<file path="src/rtl/tmr_pkg.sv">
// Shared types and constants for the countdown timer: FSM state encoding,
// field limits and the preset clamp helper.
package tmr_pkg;

    typedef enum logic [2:0] {
        IDLE    = 3'd0,
        ARMED   = 3'd1,
        RUN     = 3'd2,
        PAUSE   = 3'd3,
        EXPIRED = 3'd4
    } tmr_state_e;

    localparam int SEC_MAX     = 59;
    localparam int MIN_MAX     = 59;
    localparam int ALARM_TICKS = 10;

    function automatic logic [7:0] clamp8(input logic [7:0] v, input logic [7:0] mx);
        return (v > mx) ? mx : v;
    endfunction

endpackage

</file>
<file path="src/rtl/dn_count_unit.sv">
// One mod-(MAX+1) down counter field with load, clear and decrement enable;
// borrow_out flags a decrement taken while the field is already at zero.
module dn_count_unit #(
    parameter int MAX = 59
) (
    input  logic       CLK,
    input  logic       rst_n,
    input  logic       clr,
    input  logic       ld,
    input  logic [7:0] ld_val,
    input  logic       dec,
    output logic [7:0] cnt,
    output logic       borrow_out
);

    localparam logic [7:0] MAX8 = 8'(MAX);

    logic [7:0] cnt_q, cnt_d;

    always_comb begin
        cnt_d = cnt_q;
        if (clr)
            cnt_d = '0;
        else if (ld)
            cnt_d = ld_val;
        else if (dec)
            cnt_d = (cnt_q == 8'd0) ? MAX8 : cnt_q - 8'd1;
    end

    always_ff @(posedge CLK or negedge rst_n) begin
        if (!rst_n)
            cnt_q <= '0;
        else
            cnt_q <= cnt_d;
    end

    assign cnt        = cnt_q;
    assign borrow_out = dec && (cnt_q == 8'd0);

endmodule

</file>
<file path="src/rtl/tmr_countdown.sv">
// Countdown timer core: HH:MM:SS preset, 1 Hz decrement with cascading borrow,
// one-cycle done pulse and a tick-timed alarm window after expiry.
module tmr_countdown
    import tmr_pkg::*;
#(
    parameter int MAX_HR      = 23,
    parameter int ALARM_TICKS = tmr_pkg::ALARM_TICKS
) (
    input  logic       CLK,
    input  logic       rst_n,
    input  logic       tick_1hz,
    input  logic       load,
    input  logic [7:0] set_hr,
    input  logic [7:0] set_min,
    input  logic [7:0] set_sec,
    input  logic       start,
    input  logic       pause,
    input  logic       clear,
    output logic [7:0] hrs,
    output logic [7:0] mins,
    output logic [7:0] secs,
    output logic       running,
    output logic       done,
    output logic       alarm
);

    localparam logic [7:0] HR_MAX8    = 8'(MAX_HR);
    localparam logic [7:0] ALARM_LAST = 8'(ALARM_TICKS);

    tmr_state_e state_q, state_d;
    logic       done_q, done_d;
    logic       alarm_q, alarm_d;
    logic       running_q, running_d;
    logic [7:0] alarm_cnt_q, alarm_cnt_d;

    logic       cnt_clr, cnt_ld, sec_dec;
    logic       sec_borrow, min_borrow, hr_borrow;
    logic [7:0] ld_hr, ld_min, ld_sec;
    logic       at_one;

    assign ld_hr  = clamp8(set_hr, HR_MAX8);
    assign ld_min = clamp8(set_min, 8'(MIN_MAX));
    assign ld_sec = clamp8(set_sec, 8'(SEC_MAX));
    assign at_one = (hrs == 8'd0) && (mins == 8'd0) && (secs == 8'd1);

    always_comb begin
        state_d     = state_q;
        done_d      = 1'b0;
        alarm_d     = alarm_q;
        alarm_cnt_d = alarm_cnt_q;
        cnt_clr     = 1'b0;
        cnt_ld      = 1'b0;
        sec_dec     = 1'b0;
        if (clear) begin
            state_d     = IDLE;
            cnt_clr     = 1'b1;
            alarm_d     = 1'b0;
            alarm_cnt_d = '0;
        end else if (load && (state_q == IDLE || state_q == ARMED || state_q == EXPIRED)) begin
            cnt_ld      = 1'b1;
            state_d     = (ld_hr != 8'd0 || ld_min != 8'd0 || ld_sec != 8'd0) ? ARMED : IDLE;
            alarm_d     = 1'b0;
            alarm_cnt_d = '0;
        end else if (pause && state_q == RUN) begin
            state_d = PAUSE;
        end else if (start && (state_q == ARMED || state_q == PAUSE)) begin
            state_d = RUN;
        end else if (tick_1hz) begin
            if (state_q == RUN) begin
                sec_dec = 1'b1;
                if (at_one) begin
                    state_d     = EXPIRED;
                    done_d      = 1'b1;
                    alarm_d     = 1'b1;
                    alarm_cnt_d = '0;
                end
            end else if (state_q == EXPIRED) begin
                if (alarm_cnt_q + 8'd1 >= ALARM_LAST) begin
                    state_d     = IDLE;
                    alarm_d     = 1'b0;
                    alarm_cnt_d = '0;
                end else begin
                    alarm_cnt_d = alarm_cnt_q + 8'd1;
                end
            end
        end
        running_d = (state_d == RUN);
    end

    // An hours borrow would mean underflow past 00:00:00; park in IDLE if it ever shows.
    always_ff @(posedge CLK or negedge rst_n) begin
        if (!rst_n) begin
            state_q     <= IDLE;
            done_q      <= 1'b0;
            alarm_q     <= 1'b0;
            running_q   <= 1'b0;
            alarm_cnt_q <= '0;
        end else begin
            state_q     <= hr_borrow ? IDLE : state_d;
            done_q      <= done_d;
            alarm_q     <= alarm_d;
            running_q   <= running_d && !hr_borrow;
            alarm_cnt_q <= alarm_cnt_d;
        end
    end

    dn_count_unit #(.MAX(SEC_MAX)) u_sec (
        .CLK(CLK), .rst_n(rst_n), .clr(cnt_clr), .ld(cnt_ld), .ld_val(ld_sec),
        .dec(sec_dec), .cnt(secs), .borrow_out(sec_borrow)
    );

    dn_count_unit #(.MAX(MIN_MAX)) u_min (
        .CLK(CLK), .rst_n(rst_n), .clr(cnt_clr), .ld(cnt_ld), .ld_val(ld_min),
        .dec(sec_borrow), .cnt(mins), .borrow_out(min_borrow)
    );

    dn_count_unit #(.MAX(MAX_HR)) u_hr (
        .CLK(CLK), .rst_n(rst_n), .clr(cnt_clr), .ld(cnt_ld), .ld_val(ld_hr),
        .dec(min_borrow), .cnt(hrs), .borrow_out(hr_borrow)
    );

    assign running = running_q;
    assign done    = done_q;
    assign alarm   = alarm_q;

endmodule

</file>
<file path="config.mk">
export PLATFORM = ihp-sg13g2
export DESIGN_NAME = tmr_countdown
export DESIGN_NICKNAME = d
export VERILOG_FILES = /design/src/rtl/tmr_pkg.sv /design/src/rtl/dn_count_unit.sv /design/src/rtl/tmr_countdown.sv
export SDC_FILE = /design/constraint.sdc
export NUM_CORES = 1
export LEC_CHECK = 0
export ABC_AREA = 1
export ABC_CLOCK_PERIOD_IN_PS = 1200
export BUFFER_PORTS_ARGS = -buffer_cell sg13g2_buf_2
export CORE_MARGIN = 18
export CORE_UTILIZATION = 49
export CTS_CLUSTER_DIAMETER = 30
export DETAILED_ROUTE_END_ITERATION = 12
export PLACE_DENSITY = 0.9
export SETUP_SLACK_MARGIN = 0.4
export SLEW_MARGIN = 5
export SYNTH_ARGS = -nofsm -noshare
export SYNTH_HDL_FRONTEND = slang
export SYNTH_SLANG_ARGS = --single-unit
export TNS_END_PERCENT = 30
</file>
<file path="constraint.sdc">
create_clock -name CLK -period 1.2 [get_ports CLK]
set_input_delay 0 -clock CLK [delete_from_list [all_inputs] [get_ports CLK]]
set_output_delay 0 -clock CLK [all_outputs]
set_load 0.03 [all_outputs]
</file>
==> results.toml, run 1 <==
[status]
status = "finished, violations left"
violations = "negative setup slack"

[timing]
drv_slew = 0
fin_setup_tns_ns = -0.843
skew_ns = 0.0123
tightest_slew_ns = 0.276
drv_fanout = 0
fmax_mhz = 770
fin_crit_ns = 1.30
rsz0062_at_grt = "true"
finalSetupViolations = 18
setup_ws_ns = -0.0988
relSlewSlack_pct = 89.0
fin_hold_ws_ns = 0.0475
hold_viol_final = 0
min_period_over_period_pct = 108

[synthesis]
synth_cell_types = 30
ys_ff_latch = 34
yosys_warnings = 1
synth_cells = 301
synth_area_leaders = "dfrbpq_1 (42%), nand2_1 (9.2%), inv_1 (6.8%)"
synth-seq-area-share_pct = 42.4
syn_nets = 332
synthesis.area_mm2 = 0.00393
avgSynthCellArea_um2 = 13.0
synth_top_cell_area_share_pct = 42.4
yosysTopAreaCell = "dfrbpq_1"
ys.flop_type = "dfrbpq_1"

[run]
drv_cap = 0

[clock_network]
htree_num_levels = 3
cts_buffer_depth = 2
cts_tree = "built"
clock_sinks = 34
clk_latency_ns = 0.23
cts_root_buffer = "buf_4"
clk_pin_slew_ns = 0.05
cts_made_buffers = 9

[global_route]
grt.metal3_usage_pct = 11.8
metal4_usage_pct = 1.38
grt_max_degree = 9
overflow = 0
grtUsageTotal_pct = 9.03
grt_use_metal2_pct = 24.8
grt_pass1_wl_mm = 15.8
busiest_layer = "Metal2"
antenna_found_initial = 0
grt_pass1_vias = 2480

[routing]
drt_wl_total_mm = 11.5
dr.pass1.iters = 4
ant_nets = 0
drt_iter0_drc = 338
vias_per_cell = 6.30
drcViolationCount = 0
drt-wirelength-per-cell_um = 25.8
vias = 2809

[placed_design]
place_area_mm2 = 0.00472
gp_congestion = 0.531
port_buffers = 57
place_hpwl_mm = 7.48
placed_cells = 389
place_ws_ns = -0.0107

[floorplanning]
ios = 58
tapCellCount = 0
core-area_mm2 = 0.00772
core.rowCount = 23
die_w_um = 126
dieArea_mm2 = 0.0158
dieHeight_um = 126
initial_core_util_pct = 50.9

[setup_path]
crit_start = "u_sec.cnt[0]"
crit_required_ns = 1.29
critical_path.max_fanout = 4
path_class = "flop to flop"
start_kind = "flop"
worstPathArrival_ns = 1.38
reg2reg_from = "u_sec.cnt[0]"
end_kind = "flop"

[cells_and_area]
final_common_cell = "buf_2"
stdcell_area_mm2 = 0.00549
final_cell_mix = "buf_2 (67), buf_1 (55), inv_1 (48), nand2_1 (40), o21ai_1 (28)"
area.growth.synth_to_final_pct = 39.9
final_net_count = 472
layout-drive-gt1-share_pct = 35.4
antennaDiodeCount = 0
final_cells = 446
post-route-util_pct = 71.1

[pwr]
power.leakage_nw = 180
ir_worst_vdd_uv = 17600
finalPower_mw = 5.37
p_per_area_mw_per_mm2 = 978

[min_path]
holdCritPathClass = "input port to flop"
min-delay-start = "set_sec[1]"
cells by family after synthesis:
kind of cell    synth area share (%)
flops                           42.4
compound gates                  13.1
xor+xnor                        2.22
mux                            0.462
simple gates                    33.7
buf+inv                         8.04
registers in the layout (all words and copies together), names as in the netlist:
register and cells:
u_hr.cnt 8, u_min.cnt 8, u_sec.cnt 8, alarm_cnt_q 4, state_q 3, alarm 1
done 1, running 1
area by class of cell:
type                            instances  area, um2
Multi-Input combinational cell        212       2070
Clock buffer                           10        138
Sequential cell                        34       1700
Fill cell                             356       2230
Clock inverter                          6       32.7
Inverter                               52        312
Timing Repair Buffer                  132       1240
final timing paths:
path,endpoint,slack (ns),cells after the start
hold reg to reg,u_sec.cnt[7],0.29,2
max in group asynchronous,running,0.49,3
setup / recovery,u_min.cnt[2],-0.1,12
setup reg to reg,u_min.cnt[2],-0.1,12
hold / removal,u_sec.cnt[1],0.05,3
min in group asynchronous,done,0.37,2
cell usage after synthesis, drive strengths merged, types with 4 or more instances:
cell type	count
nor4	5
nor2b	4
nand2	55
o21ai	28
nor3	16
nand3	24
dfrbpq	34
nand2b	9
a22oi	7
a21oi	14
nand4	4
xnor2	5
inv	52
nor2	30
critical path, cell delays in order, from the launching register on:
cell	delay, ns
dfrbpq_2	0.20
nor2_2	0.08
nand2_2	0.07
nor2_2	0.09
inv_2	0.06
nor2_2	0.07
nor2_2	0.05
nor2_2	0.12
inv_2	0.07
nor2_2	0.11
buf_1	0.12
nand2b_1	0.06
o21ai_1	0.06
per-layer routing:
| layer | vias up | routed length, um |
|---|---|---|
| Metal4 | 2 | 1620 |
| Metal3 | 213 | 4210 |
| Metal1 | 1310 | - |
| Metal5 | - | 14 |
| Metal2 | 1284 | 5680 |
where the power goes:
part | total, mW | switching (mW) | internal [mW]
registers | 2.23 | 0.196 | 2.03
logic | 2.56 | 1.52 | 1.04
clock network | 0.588 | 0.289 | 0.299
what timing repair did:
| action | 4_1_cts | 5_1_grt |
|---|---|---|
| endpoints found under the setup margin | 34 | 34 |
| pin swaps | 17 | 29 |
| resized for setup | 32 | 31 |
| hold endpoints to repair | 3 | 0 |
| hold buffers | 2 | 0 |
| setup buffers | 20 | 19 |
(Power assumes the default switching activity.)
==> run 2, diff against run 1 <==
--- a/config.mk
+++ b/config.mk
@@ -5,12 +5,14 @@
 export SDC_FILE = /design/constraint.sdc
 export NUM_CORES = 1
 export LEC_CHECK = 0
-export ABC_AREA = 1
+export ABC_AREA = 0
 export ABC_CLOCK_PERIOD_IN_PS = 1200
 export BUFFER_PORTS_ARGS = -buffer_cell sg13g2_buf_2
+export CORE_ASPECT_RATIO = 1.5
 export CORE_MARGIN = 18
 export CORE_UTILIZATION = 49
 export CTS_CLUSTER_DIAMETER = 30
+export CTS_CLUSTER_SIZE = 7
 export DETAILED_ROUTE_END_ITERATION = 12
 export PLACE_DENSITY = 0.9
 export SETUP_SLACK_MARGIN = 0.4
==> run 2 against run 1 <==
Net effect:
- the flow still finishes with violations (negative setup slack)
- non-clock buffer count rose by 17
- via count is 1.2% lower
- maximum frequency grew 7.4%
- sequential share of layout area is 0.076 points higher
- largest power group is now registers
==> results.toml, run 2 <==
[status]
status = "finished, violations left"
violations = "negative setup slack"

[timing]
hold_viol_final = 0
tightest_slew_ns = 0.213
drv_slew = 0
rsz0062_at_grt = "true"
setup_ws_ns = -0.00904
fmax_mhz = 827
drv_fanout = 0
fin_crit_ns = 1.21
min_period_over_period_pct = 101
skew_ns = 0.00569
finalSetupViolations = 1
relSlewSlack_pct = 91.5

[run]
drv_cap = 0

[min_path]
hold_end = "alarm"
holdCritPathClass = "input port to flop"
min-delay-start = "clear"
whs_path_depth = 3

[routing]
ant_nets = 0
drt_iter0_drc = 232
wl_metal4_mm = 1.46
vias_per_cell = 6.71
wl_metal2_mm = 5.57
route.metal3.wl_mm = 3.87
drt-wirelength-per-cell_um = 26.3
drcViolationCount = 0
drt_wl_total_mm = 10.9
vias = 2776
dr.pass1.iters = 4

[placed_design]
port_buffers = 57
place_ws_ns = -0.0724
placed_cells = 370
place_hpwl_mm = 7.72
gp_congestion = 0.561

[synthesis]
avgSynthCellArea_um2 = 14.9
synth-seq-area-share_pct = 43.9
synth_cells = 255
yosys_warnings = 1
syn_nets = 286
ys.flop_type = "dfrbpq_1"
synthesis.area_mm2 = 0.00380
yosysMostFrequentCell = "dfrbpq_1"
synth_cell_types = 28
yosys-top-cells-count = "dfrbpq_1 (34), o21ai_1 (30), nor2_1 (22)"
synth_top_cell_area_share_pct = 43.9
synth_area_leaders = "dfrbpq_1 (44%), o21ai_1 (7.2%), a21o_1 (4.7%)"
yosysTopAreaCell = "dfrbpq_1"
ys_ff_latch = 34

[setup_path]
cp_slowest_cell = "dfrbpq_2"
path_class = "flop to flop"
crit_family = "simple AND/OR/NAND/NOR gates"
reg2reg_from = "state_q[1]"
regToRegSetupSlack_ns = -0.009
worst-r2r-cell-count = 7
start_kind = "flop"
critical_path.max_fanout = 4
worstPathArrival_ns = 1.29
end_kind = "flop"
path_common_cell = "nor2b_1"
path_cells = "nor2b_1 > nand2b_1 > buf_4 > nor3_2 > nor2b_1 > a221oi_1 > nor4_1"
max_stage_delay_ns = 0.20
crit_required_ns = 1.29
timing.rr.end = "running"
cp.buffers_inverters = 1

[floorplanning]
dieArea_mm2 = 0.0155
tapCellCount = 0
ios = 58
initial_core_util_pct = 50.2
die_w_um = 108
core.rowCount = 28
dieHeight_um = 144
core-area_mm2 = 0.00757

[cells_and_area]
final_common_cell = "buf_2"
area.growth.synth_to_final_pct = 43.2
fillers = 319
layout-drive-gt1-share_pct = 31.4
final_cell_mix = "buf_2 (72), buf_1 (64), o21ai_1 (30), dfrbpq_1 (24), nor2_1 (19)"
antennaDiodeCount = 0
final_net_count = 441
final_cells = 414

[global_route]
overflow = 0
antenna_found_initial = 0
grt_max_degree = 9
grtUsageTotal_pct = 9.47
grt_pass1_vias = 2469
grt_pass1_wl_mm = 15.8

[clock_network]
cts_buffer_depth = 2
clock_sinks = 34
htree_num_levels = 3
clk_latency_ns = 0.23
cts_tree = "built"
cts_made_buffers = 9
clk_pin_slew_ns = 0.04
cts_root_buffer = "buf_4"

[pwr]
ir_worst_vdd_uv = 6890
power.leakage_nw = 176
p_per_area_mw_per_mm2 = 708
[run 2: cell types whose count changed in the layout (fill, tap and decap cells not counted), sizes merged, moves of 5 or more]
cell	previous run	this run
and2	1	7
nand2b	9	16
a22oi	7	1
nor2	30	25
buf	140	149
a21o	3	14
dlygate4sd3	2	9
nand2	55	15
inv	58	16
nand3	24	12
nor2b	4	19
nor4	5	13
a221oi	1	8
[run 2: cell type report]
class / instances / area [um2] / area share [%]
clock inverter: 6 / 32.7 / 0.601
clock buffer: 9 / 131 / 2.40
sequential: 34 / 1680 / 31.0
timing repair buffer: 149 / 1340 / 24.7
multi-input combinational: 206 / 2200 / 40.4
inverter: 10 / 54.4 / 1.00
[run 2: power breakdown]
part | switching (mW) | internal, mW
logic | 0.784 | 0.606
registers | 0.0901 | 1.80
clock network | 0.279 | 0.289
total | 1.15 | 2.70
[run 2: kinds of logic (layout without fill, tap and decap cells)]
group	count (synthesis)	count (layout)	share of synthesized area, %
AOI/OAI and AO/OA	65	65	18.1
muxes	2	2	0.956
buffers and inverters	15	174	2.48
DFF	34	34	43.9
and+or+nand+nor	136	136	33.5
xor gates and xnor gates	3	3	1.15
[run 2: per-stage QoR]
stage	instance area (um2)	utilization [%]	hold WS, ns	total power [mW]	setup TNS, ns
after floorplan	3830	-	0.0970	2.62	-0.00198
after detailed placement	4780	63.2	0.200	3.09	-0.371
after global placement	4780	63.2	0.197	3.06	-0.0241
final	5440	71.8	0.0462	3.85	-0.00904
after CTS	5280	69.7	0.00211	3.75	0
after global routing	5440	71.8	0.0348	4.03	-0.793
[run 2: timing repair]
action,4_1_cts,5_1_grt
endpoints found under the setup margin,34,34
cloned,0,0
resized for setup,15,28
hold buffers,8,1
pin swaps,16,14
hold endpoints to repair,7,5
setup buffers,16,4
[run 2: worst max path at each step]
stage	from	endpoint	slack, ns	cells after the start
final	state_q[1]	running	-0.009	7
after global routing	state_q[1]	running	-0.13	7
after CTS	u_min.cnt[1]	alarm_cnt_q[2]	0.01	6
after detailed placement	u_min.cnt[5]	u_hr.cnt[2]	-0.07	6
after global placement	u_min.cnt[4]	u_hr.cnt[0]	-0.007	6
after floorplan	u_min.cnt[0]	alarm_cnt_q[2]	-0.002	6
[run 2: metal layers]
layer / share of wire [%] / track usage (%) / up-vias
Metal1: - / - / 1262
Metal4: 13 / 1.12 / 0
Metal2: 51 / 26.9 / 1248
Metal3: 36 / 11.7 / 266
Metal5: 0 / 0 / -
[run 2: tightest hold or removal path, delay by kind of cell]
kind / cells / cell delay (ns)
buf+inv: 1 / 0.11
compound gates: 2 / 0.13
